## src/rtl/rf_dump_uart.sv

```systemverilog
// rf_dump_uart: walks every register-file address through one read port and
// streams each word MSB-byte-first over a UART 8N1 transmit line.
module rf_dump_uart #(
  parameter int unsigned A_WIDTH      = 5,
  parameter int unsigned D_WIDTH      = 32,
  parameter int unsigned CLKS_PER_BIT = 868
) (
  input  logic               clk,
  input  logic               rst,
  input  logic               start,
  output logic [A_WIDTH-1:0] rd_addr,
  input  logic [D_WIDTH-1:0] rd_data,
  output logic               tx,
  output logic               busy,
  output logic               done
);

  localparam int unsigned NBYTES = D_WIDTH / 8;
  localparam int unsigned BYTE_W = (NBYTES > 1) ? $clog2(NBYTES) : 1;
  localparam int unsigned BAUD_W = $clog2(CLKS_PER_BIT);

  localparam logic [BAUD_W-1:0]  BAUD_LAST = BAUD_W'(CLKS_PER_BIT - 1);
  localparam logic [BYTE_W-1:0]  BYTE_LAST = BYTE_W'(NBYTES - 1);
  localparam logic [A_WIDTH-1:0] ADDR_LAST = '1;

  typedef enum logic [2:0] {
    S_IDLE,
    S_ADDR,
    S_LOAD,
    S_START,
    S_DATA,
    S_STOP,
    S_DONE
  } state_t;

  state_t              r_state;
  state_t              w_next;
  logic [BAUD_W-1:0]   r_baud;
  logic [2:0]          r_bit;
  logic [BYTE_W-1:0]   r_byte_cnt;
  logic [A_WIDTH-1:0]  r_rd_addr;
  logic [D_WIDTH-1:0]  r_shift;
  logic                r_tx;
  logic                r_busy;
  logic                r_done;
  logic                w_tx;
  logic                w_baud_last;
  logic [7:0]          w_byte;

  assign w_baud_last = (r_baud == BAUD_LAST);
  // The byte on the wire is always the top byte of the shift word.
  assign w_byte      = r_shift[D_WIDTH-1 -: 8];

  assign rd_addr = r_rd_addr;
  assign tx      = r_tx;
  assign busy    = r_busy;
  assign done    = r_done;

  // State register.
  always_ff @(posedge clk or posedge rst) begin
    if (rst) begin
      r_state <= S_IDLE;
    end else begin
      r_state <= w_next;
    end
  end

  // Next-state and line-level decode; a start seen while done is still
  // showing belongs to the DONE cycle and is dropped.
  always_comb begin
    w_next = r_state;
    w_tx   = 1'b1;
    case (r_state)
      S_IDLE: begin
        if (start && !r_done) w_next = S_ADDR;
      end
      S_ADDR: w_next = S_LOAD;
      S_LOAD: w_next = S_START;
      S_START: begin
        w_tx = 1'b0;
        if (w_baud_last) w_next = S_DATA;
      end
      S_DATA: begin
        w_tx = w_byte[r_bit];
        if (w_baud_last && (r_bit == 3'd7)) w_next = S_STOP;
      end
      S_STOP: begin
        if (w_baud_last) begin
          if (r_byte_cnt != BYTE_LAST) begin
            w_next = S_START;
          end else if (r_rd_addr != ADDR_LAST) begin
            w_next = S_ADDR;
          end else begin
            w_next = S_DONE;
          end
        end
      end
      S_DONE: w_next = S_IDLE;
      default: w_next = S_IDLE;
    endcase
  end

  // Baud, bit and byte counters plus the captured word.
  always_ff @(posedge clk or posedge rst) begin
    if (rst) begin
      r_baud     <= '0;
      r_bit      <= '0;
      r_byte_cnt <= '0;
      r_shift    <= '0;
    end else begin
      if ((r_state == S_START) || (r_state == S_DATA) || (r_state == S_STOP)) begin
        r_baud <= w_baud_last ? '0 : r_baud + BAUD_W'(1);
      end else begin
        r_baud <= '0;
      end

      if (r_state == S_DATA) begin
        if (w_baud_last) r_bit <= r_bit + 3'd1;
      end else begin
        r_bit <= '0;
      end

      if (r_state == S_LOAD) begin
        r_shift    <= rd_data;
        r_byte_cnt <= '0;
      end else if ((r_state == S_STOP) && (w_next == S_START)) begin
        r_shift    <= r_shift << 8;
        r_byte_cnt <= r_byte_cnt + BYTE_W'(1);
      end
    end
  end

  // Read address: cleared on accept and on leaving DONE, bumped per register.
  always_ff @(posedge clk or posedge rst) begin
    if (rst) begin
      r_rd_addr <= '0;
    end else if ((r_state == S_IDLE) && (w_next == S_ADDR)) begin
      r_rd_addr <= '0;
    end else if ((r_state == S_STOP) && (w_next == S_ADDR)) begin
      r_rd_addr <= r_rd_addr + A_WIDTH'(1);
    end else if (r_state == S_DONE) begin
      r_rd_addr <= '0;
    end
  end

  // Registered line and status; busy covers the visible done pulse.
  always_ff @(posedge clk or posedge rst) begin
    if (rst) begin
      r_tx   <= 1'b1;
      r_busy <= 1'b0;
      r_done <= 1'b0;
    end else begin
      r_tx   <= w_tx;
      r_busy <= (w_next != S_IDLE) || (r_state == S_DONE);
      r_done <= (r_state == S_DONE);
    end
  end

endmodule
```

## config.mk

```make
export PLATFORM = ihp-sg13g2
export DESIGN_NAME = rf_dump_uart
export DESIGN_NICKNAME = d
export VERILOG_FILES = /design/src/rtl/rf_dump_uart.sv
export SDC_FILE = /design/constraint.sdc
export NUM_CORES = 1
export LEC_CHECK = 0
export BUFFER_PORTS_ARGS = -buffer_cell sg13g2_buf_2
export CAP_MARGIN = 20
export CORE_MARGIN = 20
export CORE_UTILIZATION = 35
export DETAILED_ROUTE_END_ITERATION = 8
export MAX_ROUTING_LAYER = Metal4
export SETUP_SLACK_MARGIN = 0.3
export SYNTH_ARGS = -nofsm -noshare
export SYNTH_HDL_FRONTEND = slang
export SYNTH_SLANG_ARGS = --single-unit
```

## constraint.sdc

```tcl
create_clock -name clk -period 3.3 [get_ports clk]
set_input_delay 0.66 -clock clk [delete_from_list [all_inputs] [get_ports clk]]
set_output_delay 0.66 -clock clk [all_outputs]
set_load 0.01 [all_outputs]
```

## ihp-sg13g2_excerpts/config.mk

```make
# From ihp-sg13g2/config.mk (excerpt)
# A value set with ?= is a default, which the design's own settings replace.
export DONT_USE_CELLS += \
sg13g2_lgcp_1 \
sg13g2_sighold \
sg13g2_slgcp_1 \
sg13g2_dfrbp_2
export CORE_MARGIN ?= 17.5
export PLACE_DENSITY ?= 0.65
export MIN_ROUTING_LAYER    ?= Metal2
export MAX_ROUTING_LAYER    ?= Metal5
```

## ihp-sg13g2_excerpts/tech.lef

```lef
# From ihp-sg13g2/lef/sg13g2_tech.lef (excerpt)
LAYER Metal2
  TYPE ROUTING ;
  DIRECTION VERTICAL ;
  PITCH 0.48 ;
  WIDTH 0.20 ;
END Metal2
LAYER Metal3
  TYPE ROUTING ;
  DIRECTION HORIZONTAL ;
  PITCH 0.42 ;
  WIDTH 0.20 ;
END Metal3
LAYER Metal4
  TYPE ROUTING ;
  DIRECTION VERTICAL ;
  PITCH 0.48 ;
  WIDTH 0.20 ;
END Metal4
LAYER Metal5
  TYPE ROUTING ;
  DIRECTION HORIZONTAL ;
  PITCH 0.42 ;
  WIDTH 0.20 ;
END Metal5
# From ihp-sg13g2/lef/sg13g2_stdcell.lef (excerpt)
SITE CoreSite
  CLASS CORE ;
  SIZE 0.48 BY 3.78 ;
END CoreSite
```

## ihp-sg13g2_excerpts/setRC.tcl

```tcl
# From ihp-sg13g2/setRC.tcl (excerpt)
# kohm/um and pF/um, for estimates until the routed wires are extracted.
set_layer_rc -layer Metal2 -resistance 2.53519E-03 -capacitance 1.69121E-04
set_layer_rc -layer Metal3 -resistance 1.54329E-03 -capacitance 1.82832E-04
set_layer_rc -layer Metal4 -resistance 6.31424E-04 -capacitance 1.66454E-04
set_layer_rc -layer Metal5 -resistance 6.84051E-04 -capacitance 8.57431E-05
set_wire_rc -signal -resistance 2.07259E-03 -capacitance 1.73072E-04
set_wire_rc -clock -resistance 2.48603E-03 -capacitance 1.44812E-04
```

## ihp-sg13g2_excerpts/cells.lib

```liberty
/* An excerpt, not the whole library; the values are those that the flow read. Cells: for some kinds
   of gate, the type with the most instances after synthesis of run 1. Some cells of the worst setup
   path after synthesis of run 1 are included. Delay tables are given for some arcs of that path,
   cut to the rows and columns near its slews and loads. Where several tables fit an arc's edges,
   the slowest sets its delay; tables that set no delay on this path are left out. The other tables
   are samples, cut to their first index points. Other cells, attributes and tables are omitted. */
/* ihp-sg13g2/lib/sg13g2_stdcell_typ_1p20V_25C.lib */
library (sg13g2_stdcell_typ_1p20V_25C) {
  delay_model : table_lookup;
  capacitive_load_unit (1,pf);
  leakage_power_unit : "1pW";
  time_unit : "1ns";
  voltage_unit : "1V";
  nom_temperature : 25;
  nom_voltage : 1.2;
  operating_conditions (sg13g2_stdcell_typ_1p20V_25C) {
    process : 1;
    temperature : 25;
    voltage : 1.2;
  }
  power_lut_template (POWER_7x7ds1) {
    variable_1 : input_transition_time;
    variable_2 : total_output_net_capacitance;
  }
  lu_table_template (TIMING_DELAY_7x7ds1) {
    variable_1 : input_net_transition;
    variable_2 : total_output_net_capacitance;
  }
  power_lut_template (passive_POWER_7x1ds1) {
    variable_1 : input_transition_time;
  }
  cell (sg13g2_buf_8) {
    area : 23.5872;
    pin (X) {
      direction : "output";
      function : "A";
      timing () {
        related_pin : "A";
        timing_sense : positive_unate;
        timing_type : combinational;
        cell_rise (TIMING_DELAY_7x7ds1) {
          index_1 ("0.3294, 0.6408");
          index_2 ("0.001, 0.1872");
          values ( \
            "0.153844, 0.234287", \
            "0.202884, 0.292883" \
          );
        }
      }
    }
    pin (A) {
      direction : "input";
      capacitance : 0.00856578;
      rise_capacitance : 0.00870885;
      fall_capacitance : 0.00842272;
    }
  }
  cell (sg13g2_dfrbpq_1) {
    area : 48.9888;
    cell_leakage_power : 510.516;
    pin (Q) {
      direction : "output";
      function : "IQ";
      timing () {
        related_pin : "CLK";
        timing_sense : non_unate;
        timing_type : rising_edge;
        cell_rise (TIMING_DELAY_7x7ds1) {
          index_1 ("0.0186, 0.0966, 0.174");
          index_2 ("0.001, 0.0234");
          values ( \
            "0.156312, 0.221556", \
            "0.193883, 0.259702", \
            "0.219552, 0.28525" \
          );
        }
      }
    }
    pin (CLK) {
      direction : "input";
      capacitance : 0.00276968;
      rise_capacitance : 0.00296935;
      fall_capacitance : 0.00253673;
      internal_power () {
        rise_power (passive_POWER_7x1ds1) {
          index_1 ("0.0186, 0.0966, 0.174");
          values ( \
            "0.0110468, 0.0106605, 0.0106869" \
          );
        }
      }
    }
    pin (D) {
      direction : "input";
      capacitance : 0.00141962;
      rise_capacitance : 0.00140953;
      fall_capacitance : 0.00142972;
    }
    pin (RESET_B) {
      direction : "input";
      capacitance : 0.00508666;
      rise_capacitance : 0.00509659;
      fall_capacitance : 0.00507838;
    }
    ff (IQ,IQN) {
      clear : "RESET_B'";
      clocked_on : "CLK";
      next_state : "D";
    }
  }
  cell (sg13g2_mux2_1) {
    area : 18.144;
    cell_leakage_power : 246.339;
    pin (X) {
      direction : "output";
      function : "(!S*A0)+(S*A1)";
      timing () {
        related_pin : "S";
        timing_sense : negative_unate;
        timing_type : combinational;
        when : "(A0 * !A1)";
        cell_fall (TIMING_DELAY_7x7ds1) {
          index_1 ("0.0186, 0.0966");
          index_2 ("0.001, 0.0234");
          values ( \
            "0.138607, 0.204684", \
            "0.171992, 0.237997" \
          );
        }
      }
      internal_power () {
        related_pin : "S";
        rise_power (POWER_7x7ds1) {
          index_1 ("0.0186, 0.0966, 0.174");
          index_2 ("0.001, 0.0234, 0.039");
          values ( \
            "0.00907677, 0.00945737, 0.00948487", \
            "0.00898543, 0.00934673, 0.00940513", \
            "0.00895423, 0.00924473, 0.00930633" \
          );
        }
      }
    }
    pin (A0) {
      direction : "input";
      capacitance : 0.00278055;
      rise_capacitance : 0.00282301;
      fall_capacitance : 0.00273808;
    }
    pin (A1) {
      direction : "input";
      capacitance : 0.00288461;
      rise_capacitance : 0.0029269;
      fall_capacitance : 0.00284232;
    }
    pin (S) {
      direction : "input";
      capacitance : 0.00505031;
      rise_capacitance : 0.00509659;
      fall_capacitance : 0.00500403;
    }
  }
  cell (sg13g2_nand2_1) {
    area : 7.2576;
    cell_leakage_power : 81.2456;
    pin (Y) {
      direction : "output";
      function : "!(A*B)";
    }
    pin (A) {
      direction : "input";
      capacitance : 0.00288593;
      rise_capacitance : 0.00292764;
      fall_capacitance : 0.00284422;
    }
    pin (B) {
      direction : "input";
      capacitance : 0.00297812;
      rise_capacitance : 0.00309603;
      fall_capacitance : 0.0028602;
    }
  }
  cell (sg13g2_nand3_1) {
    area : 9.072;
    pin (Y) {
      direction : "output";
      function : "!(A*B*C)";
      timing () {
        related_pin : "C";
        timing_sense : negative_unate;
        timing_type : combinational;
        cell_fall (TIMING_DELAY_7x7ds1) {
          index_1 ("0.0966, 0.174");
          index_2 ("0.001, 0.0234");
          values ( \
            "0.0828929, 0.223763", \
            "0.099889, 0.250183" \
          );
        }
      }
    }
    pin (A) {
      direction : "input";
      capacitance : 0.00287977;
      rise_capacitance : 0.00291574;
      fall_capacitance : 0.0028438;
    }
    pin (B) {
      direction : "input";
      capacitance : 0.00300949;
      rise_capacitance : 0.00311491;
      fall_capacitance : 0.00290407;
    }
    pin (C) {
      direction : "input";
      capacitance : 0.00297917;
      rise_capacitance : 0.00310025;
      fall_capacitance : 0.00285809;
    }
  }
  cell (sg13g2_nor2_1) {
    area : 7.2576;
    cell_leakage_power : 82.9235;
    pin (Y) {
      direction : "output";
      function : "!(A+B)";
    }
    pin (A) {
      direction : "input";
      capacitance : 0.00304068;
      rise_capacitance : 0.00301218;
      fall_capacitance : 0.00306918;
    }
    pin (B) {
      direction : "input";
      capacitance : 0.00291906;
      rise_capacitance : 0.00299277;
      fall_capacitance : 0.00284534;
    }
  }
  cell (sg13g2_nor4_2) {
    area : 21.7728;
    pin (Y) {
      direction : "output";
      function : "!(A+B+C+D)";
      timing () {
        related_pin : "C";
        timing_sense : negative_unate;
        timing_type : combinational;
        cell_rise (TIMING_DELAY_7x7ds1) {
          index_1 ("0.0186, 0.0966");
          index_2 ("0.001, 0.0468");
          values ( \
            "0.0914896, 0.366506", \
            "0.115165, 0.392629" \
          );
        }
      }
      timing () {
        related_pin : "D";
        timing_sense : negative_unate;
        timing_type : combinational;
        cell_rise (TIMING_DELAY_7x7ds1) {
          index_1 ("0.0186, 0.0966, 0.174, 0.3294");
          index_2 ("0.001, 0.0468");
          values ( \
            "0.0622659, 0.339914", \
            "0.0865372, 0.365531", \
            "0.10441, 0.392836", \
            "0.129409, 0.45039" \
          );
        }
      }
    }
    pin (A) {
      direction : "input";
      capacitance : 0.00575888;
      rise_capacitance : 0.00569235;
      fall_capacitance : 0.0058254;
    }
    pin (B) {
      direction : "input";
      capacitance : 0.00571716;
      rise_capacitance : 0.00569981;
      fall_capacitance : 0.0057345;
    }
    pin (C) {
      direction : "input";
      capacitance : 0.00567206;
      rise_capacitance : 0.00570015;
      fall_capacitance : 0.00564397;
    }
    pin (D) {
      direction : "input";
      capacitance : 0.00553397;
      rise_capacitance : 0.00571868;
      fall_capacitance : 0.00534926;
    }
  }
  cell (sg13g2_o21ai_1) {
    area : 9.072;
    cell_leakage_power : 126.64;
    pin (Y) {
      direction : "output";
      function : "!((A1+A2)*B1)";
    }
    pin (A1) {
      direction : "input";
      capacitance : 0.00337155;
      rise_capacitance : 0.00346418;
      fall_capacitance : 0.00327892;
    }
    pin (A2) {
      direction : "input";
      capacitance : 0.0033406;
      rise_capacitance : 0.00352754;
      fall_capacitance : 0.00315366;
    }
    pin (B1) {
      direction : "input";
      capacitance : 0.00320963;
      rise_capacitance : 0.00329962;
      fall_capacitance : 0.00311964;
    }
  }
}
```

The excerpt's cells in the synthesized netlist of run 1
Instances and area: dfrbpq_1 (number 58, area of all instances 2841.4 sq um); mux2_1 (number 45, area of all instances 816.5 sq um); nand2_1 (number 29, area of all instances 210.5 sq um); nor2_1 (number 21, area of all instances 152.4 sq um); o21ai_1 (number 14, area of all instances 127.0 sq um); nand3_1 (number 9, area of all instances 81.6 sq um); buf_8 (number 3, area of all instances 70.8 sq um); nor4_2 (number 2, area of all instances 43.5 sq um); types not in the excerpt (22) (number 82, area of all instances 946.9 sq um); total (number 263, area of all instances 5290.6 sq um).

Slew, load and delay along the worst setup path after synthesis of run 1
OpenSTA, ideal clock, no wires.

Path type: reg-to-reg. Launch clock arrival: 0.0000 ns.

Arc by arc: dfrbpq_1 (arc CLK->Q, edges rise->rise, slew at the input 0.0000 ns, fanout 5, output load 0.0205 pF, arc delay 0.2041 ns, arrival at the output 0.2041 ns); nand2_2 (arc A->Y, edges rise->fall, slew at the input 0.0921 ns, fanout 2, output load 0.0085 pF, arc delay 0.0670 ns, arrival at the output 0.2711 ns); nor4_2 (arc C->Y, edges fall->rise, slew at the input 0.0502 ns, fanout 2, output load 0.0062 pF, arc delay 0.1326 ns, arrival at the output 0.4038 ns); nand3_1 (arc C->Y, edges rise->fall, slew at the input 0.1167 ns, fanout 2, output load 0.0086 pF, arc delay 0.1361 ns, arrival at the output 0.5399 ns); nor4_2 (arc D->Y, edges fall->rise, slew at the input 0.1008 ns, fanout 7, output load 0.0429 pF, arc delay 0.3430 ns, arrival at the output 0.8828 ns); buf_8 (arc A->X, edges rise->rise, slew at the input 0.4120 ns, fanout 10, output load 0.0546 pF, arc delay 0.1907 ns, arrival at the output 1.0736 ns); mux2_1 (arc S->X, edges rise->fall, slew at the input 0.0555 ns, fanout 1, output load 0.0028 pF, arc delay 0.1598 ns, arrival at the output 1.2334 ns); mux2_1 (arc A1->X, edges fall->fall, slew at the input 0.0350 ns, fanout 1, output load 0.0014 pF, arc delay 0.1051 ns, arrival at the output 1.3385 ns).

Arrival time: 1.3385 ns. Data required time: 3.1782 ns. Path slack: 1.8398 ns.

==> summary.txt, run 1 <==
STA
  – Endpoints failing setup: 0
  – Final Hold Vio Count: 0
  – Final Skew: 0.00263 ns
  – Slew headroom: 83.7%
  – Hold_ws: 0.296 ns
  – Setup TNS: 0 ns
  – Period utilisation layout: 59.7%
  – Final min period: 1.97 ns
  – Slew Viols, Final: 0
  – Least-Margin Pin Slew: 0.409 ns
  – Peak Freq: 507 MHz
  – Pins over their fanout limit: 1
  – RSZ-0062 raised after global routing: false

Yosys
  – Most frequent cell after synthesis: dfrbpq_1
  – Syn. warnings: 1
  – Post-synth top cells: dfrbpq_1 (58), mux2_1 (45), nand2_1 (29), nor2_1 (21), o21ai_1 (14)
  – Netlist Area Pre-Place: 5290 sq um
  – Synth Instances: 263
  – Post-synth top flop: dfrbpq_1
  – Seq cells post-synth: 58
  – Synth top area cells: dfrbpq_1 (54%), mux2_1 (15%), nand2_1 (4.0%)
  – Post-synth top area cell: dfrbpq_1
  – Sequential fraction of the synthesis area: 53.7%
  – Avg Cell Area, Syn: 20.1 sq um
  – Mapped Nets: 298
  – Synth unique cells: 30
  – Post-synth top area share: 53.7%

Detailed routing
  – Vias per std cell: 5.96
  – Pre-antenna DRT Iters: 4
  – DR iter-0 viols: 94
  – Routed via count: 2020
  – Antenna viol nets, final: 0
  – Routed wire length: 8930 um
  – DR DRC count: 0
  – DR WL/cell: 26.3 um

Pwr
  – Portion of total power attributed to sequential cells: 59.9%
  – Pwr/cell area: 373 nW/um^2
  – Tot Pwr: 0.00228 W
  – Static Leak: 549 nW
  – Max rail drop VDD: 0.00431 V
  – Switching Share: 18.5%
  – Pint: 0.00186 W
  – Clk network pwr share: 25.2%
  – Psw: 0.000422 W
  – Gate power share: 14.9%

Outcome
  – Run status: finished, violations left
  – Failing checks: max-fanout violations

Setup path
  – Critical Path RT: 3.51 ns
  – Worst EP arrival: 2.18 ns
  – Kind of critical path: reg2reg
  – Worst Path Max Fanout: 8
  – CP startpoint kind: flip-flop
  – Setup crit end kind: flip-flop

Global route
  – Vias in the first global route: 2186
  – Largest net degree at the start of global routing: 17
  – GRT Overall Usage: 6.70%
  – First-pass GRT wire length: 14000 um
  – Initial antenna violation count: 0
  – Grt ovf: 0

Clock tree
  – CTS buffer count: 17
  – Num Clock Sinks: 58
  – # resized after CTS: 0
  – Clk buf depth: 2
  – Insertion delay to the later sink of the worst-skew pair: 0.33 ns
  – CTS tree: done
  – Hold-fix buffers, CTS: 0
  – Root cell of the clock tree: buf_4
  – Clock Pin Slew Worst Setup and Hold Paths: 0.03 ns
  – CTS HTree Levels: 4
  – Post-CTS Setup Inserts: 0

Layout
  – Area Overhead vs Synth: 15.7%
  – Inserted Diodes: 0
  – Share of cells above drive strength 1: 20.6%
  – Final nets: 370

Floorplanning
  – # IOs: 43
  – Well Taps: 0
  – Row Count: 31
  – Die span in y: 163 um
  – Initial Util: 36.9%
  – Core area: 14300 sq um
  – Die W: 163 um
  – Die area: 26600 sq um

Hold path
  – Worst Hold Class: reg2reg

Placed design
  – Post-detail-place hpwl: 6860 um
  – Gpl congestion: 0.594
  – Port Buf Inserts: 42

Job
  – Max_cap viols: 0
## area by class of cell
class	instances	area (sq um)
fill	853	8220
sequential	58	2840
multi-input combinational	183	2260
timing repair buffer	63	533
clock buffer	17	392
inverter	12	65.3
clock inverter	6	32.7
## state kept, by name (all words and copies together), names as in the netlist, 2 cells and up
register    count
r_shift        32
r_baud         10
rd_addr         5
r_bit           3
r_state         3
r_byte_cnt      2
## layer usage
layer / global-route usage, % / vias up / wire length [um]
Metal5: - / - / 0
Metal4: 0 / 0 / 58
Metal3: 7.29 / 14 / 3790
Metal2: 12.6 / 898 / 5080
Metal1: - / 1108 / -
## worst paths after layout
kind | slack, ns | start | cells past startpoint | endpoint
worst max-delay path | 1.33 | r_baud[5]$_DFF_PP0_ | 8 | r_shift[27]$_DFFE_PP0P_
min in group asynchronous | 0.77 | rst | 3 | r_state[2]$_DFF_PP0_
worst min register to register | 0.30 | r_shift[5]$_DFFE_PP0P_ | 2 | r_shift[5]$_DFFE_PP0P_
worst min-delay path | 0.30 | r_shift[5]$_DFFE_PP0P_ | 2 | r_shift[5]$_DFFE_PP0P_
worst max register to register | 1.33 | r_baud[5]$_DFF_PP0_ | 8 | r_shift[27]$_DFFE_PP0P_
max in group asynchronous | 2.20 | rst | 4 | r_shift[12]$_DFFE_PP0P_
## metrics by stage
stage               worst slack, ns  instance area [sq um]  cells  utilization, %
detailed placement             1.33                   5700    316            39.7
floorplan                      1.42                   5290    263               -
finish                         1.33                   6120    339            42.7
CTS                            1.31                   6120    339            42.7
global placement               1.38                   5700    316            39.7
global route                   1.17                   6120    339            42.7
## cells by family (layout without fill, tap and decap cells)
group,after synthesis,after routing,share of synthesized area [%]
AO/OA/AOI/OAI,28,28,5.28
multiplexers,52,52,18.8
buffers and inverters,22,98,3.67
flip-flops,58,58,53.7
AND/OR/NAND/NOR,90,90,15.0
XOR/XNOR,13,13,3.57
## critical path, stage by stage (launching register included)
cell and delay [ns]:
dfrbpq_1 0.23, nand2_2 0.08, nor4_2 0.16, nand3_1 0.18, nor4_2 0.36, buf_1 0.27
buf_1 0.24, mux2_2 0.22, mux2_1 0.11
## placed cells by master, fill, tap and decap left out, types with 2 or more instances in the layout
master | netlist | layout
dfrbpq_1 | 58 | 58
mux2_1 | 45 | 45
buf_2 | 0 | 42
nand2_1 | 29 | 29
nor2_1 | 21 | 21
buf_1 | 6 | 21
inv_1 | 12 | 18
buf_8 | 3 | 16
o21ai_1 | 14 | 14
nand3_1 | 9 | 9
and2_1 | 7 | 7
xnor2_1 | 7 | 7
xor2_1 | 6 | 6
a21oi_1 | 6 | 6
mux2_2 | 5 | 5
a22oi_1 | 5 | 5
nor3_1 | 3 | 3
nor2b_1 | 3 | 3
and4_1 | 3 | 3
and3_1 | 3 | 3
nand2b_1 | 2 | 2
nand2_2 | 2 | 2
nor4_2 | 2 | 2
or2_1 | 2 | 2
a221oi_1 | 2 | 2
nand4_1 | 2 | 2
mux4_1 | 2 | 2
## power by group through the flow
stage                     sequential (W)  combinational [W]  clock, W
after global routing             0.00139           0.000377  0.000615
after CTS                        0.00137           0.000343  0.000586
after global placement           0.00137           0.000332         0
final                            0.00137           0.000340  0.000574
after floorplan                  0.00134           0.000280         0
after detailed placement         0.00138           0.000342         0
Note: power is estimated with default switching activity, not from simulation.
==> run 2, diff against run 1 <==
- clock period: 3.3 -> 2 ns (I/O delays scaled with it)
==> run 2 against run 1 <==
  * The run still ends with max-fanout violations unresolved
  * Via count rose by 2.8%
  * Worst hold slack got worse by 0.068 ns
  * Core utilization rose by 0.22 points
  * Clock power rose by 66%
  * Clock skew rose by 0.0063 ns
  * Worst setup slack got worse by 0.91 ns
  * Sequential share of layout area fell by 0.23 points
  * Critical path depth did not move
  * First-iteration DRC count fell by 21%
  * Final cell count rose by 1.2%
  * Register-to-register slack got worse by 0.91 ns
  * Critical endpoint unchanged
  * Largest cell class unchanged
  * Largest power group unchanged
==> summary.txt, run 2 (synthesized netlist as in run 1, its figures left out) <==
Setup path
  – CP startpoint kind: flip-flop
  – Kind of critical path: reg2reg
  – Worst EP arrival: 1.80 ns
  – Critical Path RT: 2.22 ns
  – Setup crit end kind: flip-flop
  – Worst Path Max Fanout: 6

Layout
  – Finished Layout Cells: 343
  – Inserted Diodes: 0
  – Share of cells above drive strength 1: 20.7%
  – Area Overhead vs Synth: 16.3%
  – FILL cells: 871
  – Max reg flops: 32
  – Most frequent cells in the layout: dfrbpq_1 (58), mux2_1 (45), buf_2 (43)
  – Most common cell after layout, fill and taps aside: dfrbpq_1
  – Register with the most flip-flops: r_shift
  – Final nets: 374

STA
  – Least-Margin Pin Slew: 0.358 ns
  – Final Hold Vio Count: 0
  – Peak Freq: 634 MHz
  – Final Skew: 0.00890 ns
  – Pins over their fanout limit: 1
  – PnR worst setup slack: 0.421 ns
  – Final min period: 1.58 ns
  – Slew Viols, Final: 0
  – Endpoints failing setup: 0
  – Slew headroom: 85.7%
  – Period utilisation layout: 78.9%
  – Setup TNS: 0 ns
  – Hold_ws: 0.228 ns
  – RSZ-0062 raised after global routing: false

Global route
  – Metal3 Use GR: 7.19%
  – Grt ovf: 0
  – First-pass GRT wire length: 13800 um
  – Vias in the first global route: 2209
  – GRT Metal4 Usage: 0%
  – Grt peak-use layer: Metal2
  – Initial antenna violation count: 0
  – GRT Overall Usage: 6.65%
  – Largest net degree at the start of global routing: 17
  – GR Util Metal2: 12.6%

Pwr
  – Clk network pwr share: 25.3%
  – Pint: 0.00307 W
  – Tot Pwr: 0.00377 W
  – Portion of total power attributed to sequential cells: 59.9%
  – Psw: 0.000701 W
  – Switching Share: 18.6%
  – Gate power share: 14.8%
  – Max rail drop VDD: 0.00666 V
  – Static Leak: 546 nW
  – Pwr/cell area: 613 nW/um^2

Detailed routing
  – DR WL/cell: 25.8 um
  – Pre-antenna DRT Iters: 4
  – Vias per std cell: 6.06
  – DR DRC count: 0
  – Routed via count: 2077
  – Antenna viol nets, final: 0
  – DR iter-0 viols: 74
  – Routed wire length: 8850 um

Clock tree
  – Num Clock Sinks: 58
  – CTS tree: done
  – Insertion delay to the later sink of the worst-skew pair: 0.34 ns
  – Hold-fix buffers, CTS: 0
  – Clk buf depth: 2
  – CTS buffer count: 17
  – Root cell of the clock tree: buf_4
  – CTS HTree Levels: 4
  – Clock Pin Slew Worst Setup and Hold Paths: 0.03 ns

Placed design
  – Placed Cells incl. Taps: 317
  – Port Buf Inserts: 42
  – Gpl congestion: 0.591
  – Post-detail-place hpwl: 6750 um
  – Dpl ws: 0.346 ns

Hold path
  – Worst Hold Class: in2reg

Outcome
  – Run status: finished, violations left
  – Failing checks: max-fanout violations

Floorplanning
  – Die span in y: 163 um
  – Well Taps: 0
  – Core area: 14300 sq um
  – Die area: 26600 sq um
  – Row Count: 31
  – Die W: 163 um
  – Initial Util: 36.9%
  – # IOs: 43

Job
  – Max_cap viols: 0
run 2: path summary, 6_finish.rpt:
check                      depth (start not counted)                 startpoint                         to  slack (ns)
setup / recovery                                   8        r_baud[5]$_DFF_PP0_    r_shift[27]$_DFFE_PP0P_        0.42
min in group asynchronous                          2                        rst        r_baud[9]$_DFF_PP0_        0.39
hold reg to reg                                    2  r_byte_cnt[1]$_DFFE_PP0P_  r_byte_cnt[1]$_DFFE_PP0P_        0.29
setup reg to reg                                   8        r_baud[5]$_DFF_PP0_    r_shift[27]$_DFFE_PP0P_        0.42
max in group asynchronous                          4                        rst    r_shift[27]$_DFFE_PP0P_        1.10
hold / removal                                     3                 rd_data[3]     r_shift[3]$_DFFE_PP0P_        0.23
run 2: per-layer routing:
metal | vias to the layer above | share of wire (%) | wire (um)
Metal2 | 945 | 58 | 5090
Metal1 | 1114 | - | -
Metal3 | 18 | 42 | 3700
Metal5 | - | 0 | 0
Metal4 | 0 | 0.68 | 60
run 2: worst max-delay path: stages (launching register included):
cell and delay (ns):
dfrbpq_1 0.23, nand2_2 0.08, nor4_2 0.16, nand3_1 0.17, nor4_2 0.17, buf_1 0.15
buf_1 0.18, mux2_2 0.21, mux2_1 0.11
run 2: layout make-up:
type                       instances  area [sq um]  area share (%)
clock buffer                      17           392            6.37
multi-input combinational        183          2260            36.7
inverter                          12          65.3            1.06
timing repair buffer              67           564            9.17
sequential                        58          2840            46.2
clock inverter                     6          32.7           0.531
run 2: per-stage QoR:
step                area [sq um]  utilization [%]
floorplan                   5290                -
global placement            5700             39.8
detailed placement          5700             39.8
CTS                         6130             42.7
global route                6150             42.9
finish                      6150             42.9
run 2: repair_timing:
item / CTS / global route
hold endpoints to repair: 0 / 0
setup endpoints to repair: 0 / 23
setup buffers: 0 / 3
resized for setup: 0 / 0
run 2: power groups by stage:
stage,Sequential (W),Combinational (W),Clock [W]
2_1_floorplan,0.00222,0.000462,0
3_3_place_gp,0.00227,0.000543,0
3_5_place_dp,0.00228,0.000559,0
4_1_cts,0.00227,0.000564,0.000970
5_1_grt,0.00230,0.000614,0.00102
6_report,0.00226,0.000558,0.000953
==> run 3, diff against run 2 <==
- clock period: 2 -> 1.5 ns (I/O delays scaled with it)
==> run 3 against run 2 <==
  * The run still ends with max-fanout violations unresolved
  * Critical path type unchanged
  * Power grew 37%
  * Critical path depth unchanged
  * Die area unchanged
==> summary.txt, run 3 (synthesized netlist as in run 1, its figures left out) <==
Global route
  – Vias in the first global route: 2364
  – Grt ovf: 0
  – GRT Overall Usage: 6.89%
  – Initial antenna violation count: 0
  – Largest net degree at the start of global routing: 17
  – First-pass GRT wire length: 14600 um

Detailed routing
  – DR DRC count: 0
  – Routed via count: 2156
  – DR top layer: Metal4
  – DR iter-0 viols: 112
  – Routed wire length: 9190 um
  – Metal4 wire length: 162 um
  – Metal2 Routed Length: 5340 um
  – Pre-antenna DRT Iters: 4
  – Antenna viol nets, final: 0
  – DR WL/cell: 24.2 um
  – Metal3 wire length: 3680 um
  – Vias per std cell: 5.67

Placed design
  – Port Buf Inserts: 42
  – Gpl congestion: 0.591
  – Area post-placement: 5800 sq um
  – Post-detail-place hpwl: 6850 um

STA
  – Peak Freq: 719 MHz
  – Final Hold Vio Count: 0
  – Final min period: 1.39 ns
  – Hold_ws: 0.130 ns
  – Period utilisation layout: 92.7%
  – Slew Viols, Final: 0
  – Least-Margin Pin Slew: 0.247 ns
  – Endpoints failing setup: 0
  – Final Skew: 0.00800 ns
  – RSZ-0062 raised after global routing: true
  – Slew headroom: 90.2%
  – Pins over their fanout limit: 1

Outcome
  – Run status: finished, violations left
  – Failing checks: max-fanout violations

Clock tree
  – Num Clock Sinks: 58
  – Root cell of the clock tree: buf_4
  – CTS tree: done
  – CTS HTree Levels: 4
  – Clk buf depth: 2
  – Insertion delay to the later sink of the worst-skew pair: 0.33 ns
  – Clock Pin Slew Worst Setup and Hold Paths: 0.03 ns
  – Hold-fix buffers, CTS: 0
  – CTS buffer count: 17

Layout
  – Max reg flops: 32
  – Share of cells above drive strength 1: 27.1%
  – Most common cell after layout, fill and taps aside: dfrbpq_1
  – FILL cells: 830
  – Final nets: 402
  – Register with the most flip-flops: r_shift
  – Post-route cell area: 6670 sq um
  – Area Overhead vs Synth: 26.1%
  – Most frequent cells in the layout: dfrbpq_1 (49), buf_2 (48), mux2_1 (45), buf_1 (45), nand2_1 (28)
  – Inserted Diodes: 0

Setup path
  – Kind of critical path: reg2reg
  – Worst EP arrival: 1.60 ns
  – CP startpoint kind: flip-flop
  – Worst Path Max Fanout: 8
  – Setup crit end kind: flip-flop
  – Critical Path RT: 1.71 ns

Pwr
  – Pwr/cell area: 771 nW/um^2
  – Tot Pwr: 0.00515 W
  – Max rail drop VDD: 0.00596 V
  – Static Leak: 527 nW

Floorplanning
  – Die area: 26600 sq um
  – # IOs: 43
  – Initial Util: 36.9%
  – Row Count: 31
  – Core area: 14300 sq um
  – Die span in y: 163 um
  – Die W: 163 um
  – Well Taps: 0

Job
  – Max_cap viols: 0

Hold path
  – Worst Hold Class: in2reg
[run 3: layout make-up]
cell class | instances | area (sq um) | share of cell area (%)
clock inverter | 6 | 32.7 | 0.489
sequential | 58 | 2860 | 42.8
multi-input combinational | 183 | 2280 | 34.1
timing repair buffer | 95 | 982 | 14.7
inverter | 12 | 67.1 | 1.01
clock buffer | 26 | 457 | 6.85
[run 3: worst paths after layout]
kind	start	to	slack, ns	depth (start not counted)
setup reg to reg	r_baud[6]$_DFF_PP0_	r_shift[10]$_DFFE_PP0P_	0.11	8
hold reg to reg	r_baud[0]$_DFF_PP0_	r_baud[0]$_DFF_PP0_	0.28	1
hold / removal	rd_data[0]	r_shift[0]$_DFFE_PP0P_	0.13	3
setup / recovery	r_baud[6]$_DFF_PP0_	r_shift[10]$_DFFE_PP0P_	0.11	8
min in group asynchronous	rst	r_shift[0]$_DFFE_PP0P_	0.22	2
max in group asynchronous	rst	r_shift[22]$_DFFE_PP0P_	0.84	4
[run 3: power by group]
group	internal [W]	total, W	switching [W]
Clock	0.000881	0.00135	0.000469
Sequential	0.00280	0.00301	0.000214
Combinational	0.000508	0.000785	0.000276
[run 3: critical path, stage by stage (launching register included)]
cell,delay (ns)
dfrbpq_2,0.21
nand2_2,0.07
nor3_2,0.12
nand3_1,0.18
nor4_2,0.14
buf_2,0.16
buf_8,0.10
mux2_1,0.16
mux2_1,0.12
[run 3: per-layer routing]
metal   vias up  global-route usage (%)
Metal2      951                    12.9
Metal3       24                    7.53
Metal1     1181                       -
Metal4        0                       0
Metal5        -                       -
[run 3: per-stage QoR]
step	util, %	TNS (ns)	cells	worst slack [ns]
2_1_floorplan	-	0	263	0.0566
3_3_place_gp	40.5	0	326	0.0906
3_5_place_dp	40.5	-0.00295	326	-0.00269
4_1_cts	45.5	0	370	0.147
5_1_grt	46.5	0	380	0.0309
6_report	46.5	0	380	0.110
[run 3: what timing repair did]
item                       CTS  global route
pin swaps                    8            10
setup endpoints to repair   42            47
setup buffers               12            10
gates resized for setup     24             6
